$ cat config.mk
export PLATFORM = ihp-sg13g2
export DESIGN_NAME = result_mem_writer_flat
export DESIGN_NICKNAME = d
export VERILOG_FILES = /design/src/rtl/result_mem_pkg.sv /design/src/rtl/result_mem_writer_if.sv /design/src/rtl/pix_fifo.sv /design/src/rtl/result_mem_writer.sv /design/src/flat_wrapper.sv
export SDC_FILE = /design/constraint.sdc
export NUM_CORES = 1
export LEC_CHECK = 0
export BUFFER_PORTS_ARGS = -buffer_cell sg13g2_buf_4
export CAP_MARGIN = 15
export CORE_MARGIN = 35
export CORE_UTILIZATION = 45
export DETAILED_ROUTE_END_ITERATION = 7
export MAX_ROUTING_LAYER = Metal4
export PLACE_DENSITY = 0.65
export SETUP_SLACK_MARGIN = 0.3
export SLEW_MARGIN = 20
export SYNTH_ARGS = -nofsm -noshare
export SYNTH_HDL_FRONTEND = slang
export SYNTH_HIERARCHICAL = 1
export SYNTH_SLANG_ARGS = --single-unit
$ cat constraint.sdc
create_clock -name clk -period 2.23 [get_ports clk]
set_clock_uncertainty 0.15 [all_clocks]
set_input_delay 0.3345 -clock clk [delete_from_list [all_inputs] [get_ports clk]]
set_output_delay 0.3345 -clock clk [all_outputs]
set_load 0.005 [all_outputs]
$ cat src/rtl/result_mem_pkg.sv
// Frame geometry and writer FSM state shared by the result-memory write and display read paths.
package result_mem_pkg;

  localparam int unsigned FRAME_W      = 640;
  localparam int unsigned FRAME_H      = 480;
  localparam int unsigned FRAME_PIXELS = FRAME_W * FRAME_H;
  localparam int unsigned PIX_ADDR_W   = 19;
  localparam int unsigned PIX_DATA_W   = 8;

  typedef enum logic [0:0] {
    StIdle,
    StWrite
  } wr_state_t;

endpackage

$ cat src/rtl/result_mem_writer_if.sv
// Pixel-stream input and memory write port of the result memory writer.
interface result_mem_writer_if #(
  parameter int unsigned ADDR_W = 19,
  parameter int unsigned DATA_W = 8
) ();

  logic              start;
  logic              pix_valid;
  logic [DATA_W-1:0] pix_data;
  logic              pix_ready;
  logic              mem_we;
  logic [ADDR_W-1:0] mem_addr;
  logic [DATA_W-1:0] mem_wdata;
  logic              mem_wait;
  logic              busy;
  logic              frame_done;

  // Driven side: processing datapath plus memory.
  modport master (
    output start, pix_valid, pix_data, mem_wait,
    input  pix_ready, mem_we, mem_addr, mem_wdata, busy, frame_done
  );

  // Writer side.
  modport slave (
    input  start, pix_valid, pix_data, mem_wait,
    output pix_ready, mem_we, mem_addr, mem_wdata, busy, frame_done
  );

endinterface

$ cat src/rtl/pix_fifo.sv
// Small synchronous FIFO buffering pixels between the input handshake and the memory write register.
module pix_fifo #(
  parameter int unsigned Depth = 4,
  parameter int unsigned Width = 8
) (
  input  logic             clk,
  input  logic             rst,
  input  logic             clr_i,
  input  logic             push_i,
  input  logic [Width-1:0] wdata_i,
  input  logic             pop_i,
  output logic [Width-1:0] rdata_o,
  output logic             full_o,
  output logic             empty_o
);

  localparam int unsigned PtrW = $clog2(Depth);

  // Pointers carry one extra wrap bit to tell full from empty.
  logic [PtrW:0]      wr_ptr_q, rd_ptr_q;
  logic [Width-1:0]   mem_q [Depth];

  always_ff @(posedge clk or posedge rst) begin
    if (rst) begin
      wr_ptr_q <= '0;
      rd_ptr_q <= '0;
    end else if (clr_i) begin
      wr_ptr_q <= '0;
      rd_ptr_q <= '0;
    end else begin
      if (push_i) wr_ptr_q <= wr_ptr_q + 1'b1;
      if (pop_i)  rd_ptr_q <= rd_ptr_q + 1'b1;
    end
  end

  always_ff @(posedge clk) begin
    if (push_i && !clr_i) mem_q[wr_ptr_q[PtrW-1:0]] <= wdata_i;
  end

  assign rdata_o = mem_q[rd_ptr_q[PtrW-1:0]];
  assign empty_o = (wr_ptr_q == rd_ptr_q);
  assign full_o  = (wr_ptr_q[PtrW] != rd_ptr_q[PtrW]) &&
                   (wr_ptr_q[PtrW-1:0] == rd_ptr_q[PtrW-1:0]);

endmodule

$ cat src/rtl/result_mem_writer.sv
// Writes one frame of processed pixels into the result memory in raster order, then pulses
// frame_done once the last write has been committed.
module result_mem_writer
  import result_mem_pkg::*;
#(
  parameter int unsigned WIDTH      = FRAME_W,
  parameter int unsigned HEIGHT     = FRAME_H,
  parameter int unsigned ADDR_W     = PIX_ADDR_W,
  parameter int unsigned DATA_W     = PIX_DATA_W,
  parameter int unsigned FIFO_DEPTH = 4
) (
  input logic              clk,
  input logic              rst,
  result_mem_writer_if.slave bus
);

  localparam logic [ADDR_W-1:0] FramePix = ADDR_W'(WIDTH * HEIGHT);
  localparam logic [ADDR_W-1:0] LastAddr = FramePix - ADDR_W'(1);

  wr_state_t         state_q;
  logic [ADDR_W-1:0] in_cnt_q;
  logic [ADDR_W-1:0] wr_addr_q;
  logic              mem_we_q;
  logic [ADDR_W-1:0] mem_addr_q;
  logic [DATA_W-1:0] mem_wdata_q;
  logic              frame_done_q;

  logic              fifo_full, fifo_empty, fifo_clr;
  logic [DATA_W-1:0] fifo_rdata;
  logic              pix_ready, push, pop, reg_free, commit, last_commit;

  assign fifo_clr    = (state_q == StIdle) && bus.start;
  assign pix_ready   = (state_q == StWrite) && !fifo_full && (in_cnt_q < FramePix);
  assign push        = bus.pix_valid && pix_ready;
  assign commit      = mem_we_q && !bus.mem_wait;
  assign reg_free    = !mem_we_q || !bus.mem_wait;
  assign pop         = (state_q == StWrite) && !fifo_empty && reg_free;
  assign last_commit = commit && (mem_addr_q == LastAddr);

  pix_fifo #(
    .Depth (FIFO_DEPTH),
    .Width (DATA_W)
  ) u_fifo (
    .clk     (clk),
    .rst     (rst),
    .clr_i   (fifo_clr),
    .push_i  (push),
    .wdata_i (bus.pix_data),
    .pop_i   (pop),
    .rdata_o (fifo_rdata),
    .full_o  (fifo_full),
    .empty_o (fifo_empty)
  );

  // wr_addr_q tracks the address for the next pop; every pop is eventually committed in order.
  always_ff @(posedge clk or posedge rst) begin
    if (rst) begin
      state_q      <= StIdle;
      in_cnt_q     <= '0;
      wr_addr_q    <= '0;
      mem_we_q     <= 1'b0;
      mem_addr_q   <= '0;
      mem_wdata_q  <= '0;
      frame_done_q <= 1'b0;
    end else begin
      frame_done_q <= 1'b0;
      unique case (state_q)
        StIdle: begin
          if (bus.start) begin
            state_q   <= StWrite;
            in_cnt_q  <= '0;
            wr_addr_q <= '0;
          end
        end
        StWrite: begin
          if (push) in_cnt_q <= in_cnt_q + ADDR_W'(1);
          if (pop) begin
            mem_we_q    <= 1'b1;
            mem_addr_q  <= wr_addr_q;
            mem_wdata_q <= fifo_rdata;
            wr_addr_q   <= wr_addr_q + ADDR_W'(1);
          end else if (reg_free) begin
            mem_we_q <= 1'b0;
          end
          if (last_commit) begin
            state_q      <= StIdle;
            frame_done_q <= 1'b1;
          end
        end
        default: state_q <= StIdle;
      endcase
    end
  end

  assign bus.pix_ready  = pix_ready;
  assign bus.mem_we     = mem_we_q;
  assign bus.mem_addr   = mem_addr_q;
  assign bus.mem_wdata  = mem_wdata_q;
  assign bus.busy       = (state_q == StWrite);
  assign bus.frame_done = frame_done_q;

endmodule

$ cat src/flat_wrapper.sv
// flat-port wrapper written by rule: the top's interface ports become plain ports
module result_mem_writer_flat import result_mem_pkg::*;
#(
  parameter int unsigned WIDTH      = FRAME_W,
  parameter int unsigned HEIGHT     = FRAME_H,
  parameter int unsigned ADDR_W     = PIX_ADDR_W,
  parameter int unsigned DATA_W     = PIX_DATA_W,
  parameter int unsigned FIFO_DEPTH = 4
)
  (clk, rst, bus_start, bus_pix_valid, bus_pix_data, bus_mem_wait, bus_pix_ready, bus_mem_we, bus_mem_addr, bus_mem_wdata, bus_busy, bus_frame_done);
  result_mem_writer_if #(.ADDR_W(ADDR_W), .DATA_W(DATA_W)) bus_i ();
  input logic clk;
  input logic rst;
  input wire logic [$bits(bus_i.start)-1:0] bus_start;
  input wire logic [$bits(bus_i.pix_valid)-1:0] bus_pix_valid;
  input wire logic [$bits(bus_i.pix_data)-1:0] bus_pix_data;
  input wire logic [$bits(bus_i.mem_wait)-1:0] bus_mem_wait;
  output wire logic [$bits(bus_i.pix_ready)-1:0] bus_pix_ready;
  output wire logic [$bits(bus_i.mem_we)-1:0] bus_mem_we;
  output wire logic [$bits(bus_i.mem_addr)-1:0] bus_mem_addr;
  output wire logic [$bits(bus_i.mem_wdata)-1:0] bus_mem_wdata;
  output wire logic [$bits(bus_i.busy)-1:0] bus_busy;
  output wire logic [$bits(bus_i.frame_done)-1:0] bus_frame_done;
  assign bus_i.start = bus_start;
  assign bus_i.pix_valid = bus_pix_valid;
  assign bus_i.pix_data = bus_pix_data;
  assign bus_i.mem_wait = bus_mem_wait;
  assign bus_pix_ready = bus_i.pix_ready;
  assign bus_mem_we = bus_i.mem_we;
  assign bus_mem_addr = bus_i.mem_addr;
  assign bus_mem_wdata = bus_i.mem_wdata;
  assign bus_busy = bus_i.busy;
  assign bus_frame_done = bus_i.frame_done;
  result_mem_writer #(.WIDTH(WIDTH), .HEIGHT(HEIGHT), .ADDR_W(ADDR_W), .DATA_W(DATA_W), .FIFO_DEPTH(FIFO_DEPTH)) u_core (.clk(clk), .rst(rst), .bus(bus_i));
endmodule
==> results.toml, run 1 <==
[status]
status = "complete, but fails checks"
violations = "max-fanout violations"

[route]
wl_per_cell_um = 27.31
dr_wl_metal4_um = 217
vias = 3255
detail-route-antenna-nets = 0
wl_metal2_um = 7564
wl_metal3_um = 6612
via_per_inst = 6.176
highest_layer = "Metal4"
wl_um = 14400
drt-initial-drc-count = 158
drc_errors = 0
dr.pass1.iters = 4

[place]
dp_slack_ns = 0.2813
port-buffer-count = 43
placed_area_um2 = 9758
place_hpwl_um = 10810
gp_congestion = 0.6247

[global_route]
grt_antenna_before_repair = 0
grt_first_pass_wirelength_um = 23100
grt_pass1_vias = 3568
grt_max_degree = 17
grt_usage = 0.06176
overflow = 0

[timing]
fanout_violations = 1
max_slew_margin = 0.8281
timing.final.crit_period_ns = 1.796
final-hold-violation-count = 0
fmax_mhz = 556.8
max_slew.worst_pin.slew_ns = 0.4310
slew_viol_final = 0
setup_ws_ns = 0.4342
fin_setup_tns_ns = 0
setup_viol = 0
finalCritPeriodShare = 0.8053
rsz0062_at_grt = "true"

[synthesis]
synth-simple-area-share = 0.1466
ys.warnings.count = 5
yosys.area.top_type = "dfrbpq_1"
synth_top_area_frac = 0.5900
synth_comb_area_leader = "multiplexers"
yosysSeqAreaShare = 0.5900
synth-xor-area-share = 0.05277
synth.area.mux_share = 0.1482
syn_area_um2 = 8802
synth_compound_area_frac = 0.03978
synth-seq-cells = 106
synth_area_per_cell_um2 = 21.52
synthCells = 409
synthTopCellsByArea = "dfrbpq_1 59%, mux2_1 11%, xor2_1 3.6%, mux4_1 3.5%, nor2_1 3.1%"
yosysUniqueCellTypes = 32

[power_and_ir_drop]
vdd_drop_max_mv = 24.30
powerDensity_nw_per_um2 = 666.3
leakagePower_nw = 601.2

[floorplan]
die_y_um = 209.9
die_w_um = 209.9
initial_core_util = 0.4631
ios = 44
rows = 36
nWellTaps = 0
die_area_um2 = 44040
core_area_um2 = 19010

[final_layout]
n_fill_cell = 975
final_nets = 536
antenna_cells = 0
area_growth_pct = 20.30
final_cell_area_um2 = 10590
final_common_cell = "dfrbpq_1"
layout.cells.most_common_list = "105 x dfrbpq_1, 54 x mux2_1, 44 x buf_4, 37 x nor2_1, 32 x tiehi"
final_core_util = 0.5571
drive_gt1_frac = 0.1404

[clocking]
htree_levels = 4
clkSinkCount = 106
cts_tree = "done"
numCtsBuffers = 17
clk_pin_slew_ns = 0.03
clk_latency_ns = 0.29
cts_root_buffer = "buf_8"
cts_buffer_depth = 2

[setup_path]
critPathLaunchType = "flop"
end_kind = "flop"
arrival_ns = 1.82
cp.required_ns = 2.25
worstPathMaxFanout = 8
path_class = "flop to flop"

[min_path]
hold_path_class = "primary input to flop"

[job]
cap_violations = 0
metal layers:
metal	global-route usage	vias to the layer above
Metal1	-	1728
Metal2	0.1050	1487
Metal3	0.07641	40
Metal4	0	0
Metal5	-	-
sequential cells by signal (all words and copies together) (netlist names):
register	cells
u_core/wr_addr_q	19
u_core/bus.mem_we	1
u_core/in_cnt_q	19
u_core/bus.mem_addr	19
u_core/u_fifo/wr_ptr_q	3
u_core/u_fifo/mem_q	32
u_core/bus.mem_wdata	8
u_core/u_fifo/rd_ptr_q	3
u_core/bus.frame_done	1
u_core/bus.busy	1
Yosys cell counts:
| master | instances |
|---|---|
| dfrbpq_1 | 106 |
| mux2_1 | 54 |
| nor2_1 | 37 |
| nand2_1 | 27 |
| o21ai_1 | 23 |
| xor2_1 | 22 |
| nand3_1 | 21 |
| nand4_1 | 17 |
| inv_1 | 15 |
| xnor2_1 | 10 |
| mux4_1 | 8 |
| and2_1 | 7 |
| buf_1 | 7 |
| a21oi_1 | 6 |
| nor4_1 | 6 |
| buf_2 | 5 |
| nor2b_1 | 5 |
| nor3_1 | 5 |
| a21o_1 | 4 |
| and3_1 | 4 |
| nand2b_1 | 4 |
| nor3_2 | 3 |
| a22oi_1 | 2 |
| nand3b_1 | 2 |
| or2_1 | 2 |
| a221oi_1 | 1 |
| buf_4 | 1 |
| mux2_2 | 1 |
| nand2b_2 | 1 |
| nor4_2 | 1 |
| or4_1 | 1 |
| tiehi | 1 |
report_power, final:
part,switching (mW),internal [mW]
registers,0.298,3.45
clock network,0.546,1.08
logic,0.672,1.00
critical path: stages, from the launching register on:
cell	delay, ns
dfrbpq_1	0.23
xnor2_1	0.13
nand2_1	0.06
nor2_1	0.06
nand3b_1	0.15
a221oi_1	0.17
buf_2	0.14
buf_1	0.13
buf_4	0.15
nand4_1	0.13
xor2_1	0.12
nor2_1	0.05
repair_timing:
| action | 4_1_cts | 5_1_grt |
|---|---|---|
| setup buffers | 0 | 4 |
| hold buffers | 0 | 0 |
| pin swaps | 0 | 0 |
| endpoints found under the setup margin | 4 | 44 |
| gates resized for setup | 1 | 8 |
per-stage QoR:
stage               hold WS, ns  instances  power (mW)
global placement         0.1435        500       5.399
detailed placement       0.1414        500       5.450
CTS                     0.06996        523       7.097
finish                  0.09438        527       7.055
global route            0.05935        527       7.378
floorplan                0.1229        440       4.910
logic make-up (layout without fill, tap and decap cells):
kind of cell	count (synthesis)	after routing
simple gates	143	143
flops	106	106
mux	63	63
compound gates	36	36
xor+xnor	32	32
buf+inv	28	115
other cells	1	32
final cells by class:
class                           instances  area, um^2  area share
Clock inverter                          6       32.66    0.003084
Sequential cell                       106        5195      0.4906
Clock buffer                           17       749.3     0.07077
Tie cell                               32       232.2     0.02193
Timing Repair Buffer                   77       889.1     0.08396
Multi-Input combinational cell        274        3409      0.3220
Inverter                               15       81.65    0.007711
final timing paths:
| path | from | to | slack, ns | cells after the start |
|---|---|---|---|---|
| setup / recovery | u_core/u_fifo/wr_ptr_q[0]$_DFFE_PP0P_ | u_core/in_cnt_q[5]$_DFFE_PP0P_ | 0.43 | 11 |
| hold / removal | bus_pix_data[6] | u_core/u_fifo/mem_q[3][6]$_DFFE_PP_ | 0.09 | 2 |
| setup reg to reg | u_core/u_fifo/wr_ptr_q[0]$_DFFE_PP0P_ | u_core/in_cnt_q[5]$_DFFE_PP0P_ | 0.43 | 11 |
| hold reg to reg | u_core/bus.mem_addr[14]$_DFFE_PP0P_ | u_core/bus.mem_addr[14]$_DFFE_PP0P_ | 0.15 | 2 |
| max in group asynchronous | rst | u_core/wr_addr_q[8]$_DFFE_PP0P_ | 1.18 | 4 |
| min in group asynchronous | rst | u_core/in_cnt_q[2]$_DFFE_PP0P_ | 0.23 | 2 |
Note: power is estimated with default switching activity, not from simulation.
==> run 2, diff against run 1 <==
--- a/config.mk
+++ b/config.mk
@@ -11,7 +11,7 @@
 export CORE_UTILIZATION = 45
 export DETAILED_ROUTE_END_ITERATION = 7
 export MAX_ROUTING_LAYER = Metal4
-export PLACE_DENSITY = 0.65
+export PLACE_DENSITY = 0.68
 export SETUP_SLACK_MARGIN = 0.3
 export SLEW_MARGIN = 20
 export SYNTH_ARGS = -nofsm -noshare
==> constraint.sdc (replaced) <==
create_clock -name clk -period 1.51 [get_ports clk]
set_clock_uncertainty 0.15 [all_clocks]
set_input_delay 0.2265 -clock clk [delete_from_list [all_inputs] [get_ports clk]]
set_output_delay 0.2265 -clock clk [all_outputs]
set_load 0.005 [all_outputs]
==> results.toml, run 2 (same netlist as run 1, synthesis figures left out) <==
[final_layout]
largest_reg_flops = 32
antenna_cells = 0
drive_gt1_frac = 0.2589
layout.cells.most_common_list = "96 x dfrbpq_1, 70 x buf_1, 54 x mux2_1, 45 x buf_4, 32 x tiehi"
n_fill_cell = 839
final_cell_area_um2 = 12340
final_common_cell = "dfrbpq_1"
area_growth_pct = 40.18
final_nets = 618

[power_and_ir_drop]
p_switching_mw = 2.682
p_int_mw = 9.583
p_comb_frac = 0.345
p_clk_frac = 0.203
powerDensity_nw_per_um2 = 994.1
leakagePower_nw = 537.5
vdd_drop_max_mv = 10.09
seqPwrFrac = 0.452
swShare = 0.2187

[min_path]
hold_depth = 4
worstHoldStart = "bus_start"
hold_path_class = "primary input to flop"
hold_path_end = "u_core/in_cnt_q[14]$_DFFE_PP0P_"

[setup_path]
end_kind = "flop"
path_class = "flop to flop"
crit_slowest_cell = "dfrbpq_1"
path_cells = "xnor2_1 -> nand2_1 -> nor2_2 -> nand3b_1 -> buf_1 -> buf_1 -> buf_1 -> buf_1 -> buf_1 -> buf_1 -> buf_2 -> nor3_2 -> nand3_1 -> o21ai_1"
worstPathMaxFanout = 2
setup.worst_path.start = "u_core/u_fifo/wr_ptr_q[1]$_DFFE_PP0P_"
slowest_delay_ns = 0.18
rr_endpoint = "u_core/in_cnt_q[17]$_DFFE_PP0P_"
cp.required_ns = 1.52
arrival_ns = 1.66
critPathLaunchType = "flop"
cp_common_cell = "buf_1"
r2r_cells = 14
r2r_start = "u_core/u_fifo/wr_ptr_q[1]$_DFFE_PP0P_"
r2r_slack_ns = -0.14

[global_route]
overflow = 0
grt_antenna_before_repair = 0
grt_max_degree = 17
grt_usage = 0.06873
grt_first_pass_wirelength_um = 25840
grt_pass1_vias = 3802

[route]
via_per_inst = 5.799
wl_metal3_um = 6815
drc_errors = 0
detail-route-antenna-nets = 0
wl_um = 16420
dr_wl_metal4_um = 309
drt-initial-drc-count = 167
wl_per_cell_um = 26.57
vias = 3584
wl_metal2_um = 9298
dr.pass1.iters = 4

[clocking]
htree_levels = 4
cts_root_buffer = "buf_8"
cts_tree = "done"
cts_buffer_depth = 2
numCtsBuffers = 17
clk_latency_ns = 0.29
clk_pin_slew_ns = 0.03
clkSinkCount = 106

[timing]
fanout_violations = 1
slew_viol_final = 0
max_slew_margin = 0.8951
timing.final.crit_period_ns = 1.647
finalCritPeriodShare = 1.091
setup_viol = 58
rsz0062_at_grt = "true"
final-hold-violation-count = 0
setup_ws_ns = -0.1369
max_slew.worst_pin.slew_ns = 0.2630
fmax_mhz = 607.2

[floorplan]
initial_core_util = 0.4631
die_area_um2 = 44040
core_area_um2 = 19010
die_y_um = 209.9
rows = 36
die_w_um = 209.9
ios = 44
nWellTaps = 0

[place]
port-buffer-count = 43
dp_slack_ns = -0.06605
place_hpwl_um = 11540
placed_area_um2 = 10250
gp_congestion = 0.6201

[job]
cap_violations = 0

[status]
status = "complete, but fails checks"
violations = "max-fanout violations, negative setup slack"
==> run 2: changes by cell type in the layout (fill, tap and decap cells not counted), sizes merged <==
cell / before / now
buf: 94 / 176
dlygate4sd3: 0 / 9
==> run 2: worst max path at each step <==
stage / to / depth (start not counted)
after floorplan: u_core/u_fifo/mem_q[3][0]$_DFFE_PP_ / 11
after global routing: u_core/in_cnt_q[17]$_DFFE_PP0P_ / 14
after detailed placement: u_core/in_cnt_q[8]$_DFFE_PP0P_ / 10
final: u_core/in_cnt_q[17]$_DFFE_PP0P_ / 14
after global placement: u_core/u_fifo/wr_ptr_q[2]$_DFFE_PP0P_ / 10
after CTS: u_core/in_cnt_q[8]$_DFFE_PP0P_ / 10
==> run 2: timing repair <==
action / 4_1_cts / 5_1_grt
hold buffers: 9 / 0
pin swaps: 28 / 22
endpoints found under the setup margin: 106 / 104
hold endpoints to repair: 33 / 0
gates resized for setup: 59 / 31
setup buffers: 26 / 15
==> run 2: cell type report <==
type                       count  area [um^2]  area share
tie                           32        232.2     0.01882
multi-input combinational    274         3598      0.2916
inverter                      15        96.16    0.007794
clock inverter                 6        32.66    0.002647
clock buffer                  26        814.7     0.06603
sequential                   106         5211      0.4224
timing repair buffer         159         2353      0.1907
==> run 2: per-stage QoR <==
step | cells | setup TNS (ns) | hold slack (ns) | util | power [mW]
2_1_floorplan | 440 | -4.993 | 0.1229 | - | 7.646
3_3_place_gp | 536 | -0.01602 | 0.1400 | 0.5390 | 8.327
3_5_place_dp | 536 | -1.849 | 0.1477 | 0.5390 | 8.415
4_1_cts | 603 | -1.038 | 0.01236 | 0.6301 | 11.91
5_1_grt | 618 | -11.37 | 0.03443 | 0.6491 | 12.79
6_report | 618 | -3.023 | 0.03511 | 0.6491 | 12.27
==> run 2: metal layers <==
layer | GRT usage | share of wire | vias up
Metal5 | - | 0 | -
Metal4 | 0 | 0.019 | 0
Metal3 | 0.07634 | 0.41 | 60
Metal2 | 0.1278 | 0.57 | 1613
Metal1 | - | - | 1911
==> run 2: critical path: cells and delay by family, from the launching register on <==
kind	cells	cell delay [ns]
and+or+nand+nor	5	0.45
buffers and inverters	7	0.50
DFF	1	0.18
AOI/OAI and AO/OA	1	0.12
xor gates and xnor gates	1	0.11
==> run 2: power groups by stage <==
stage                     clock network [mW]  registers [mW]  logic, mW
after floorplan                            0            5.45       2.20
after global placement                     0            5.54       2.79
after detailed placement                   0            5.57       2.85
after CTS                               2.54            5.55       3.82
after global routing                    2.64            5.62       4.53
final                                   2.49            5.54       4.23
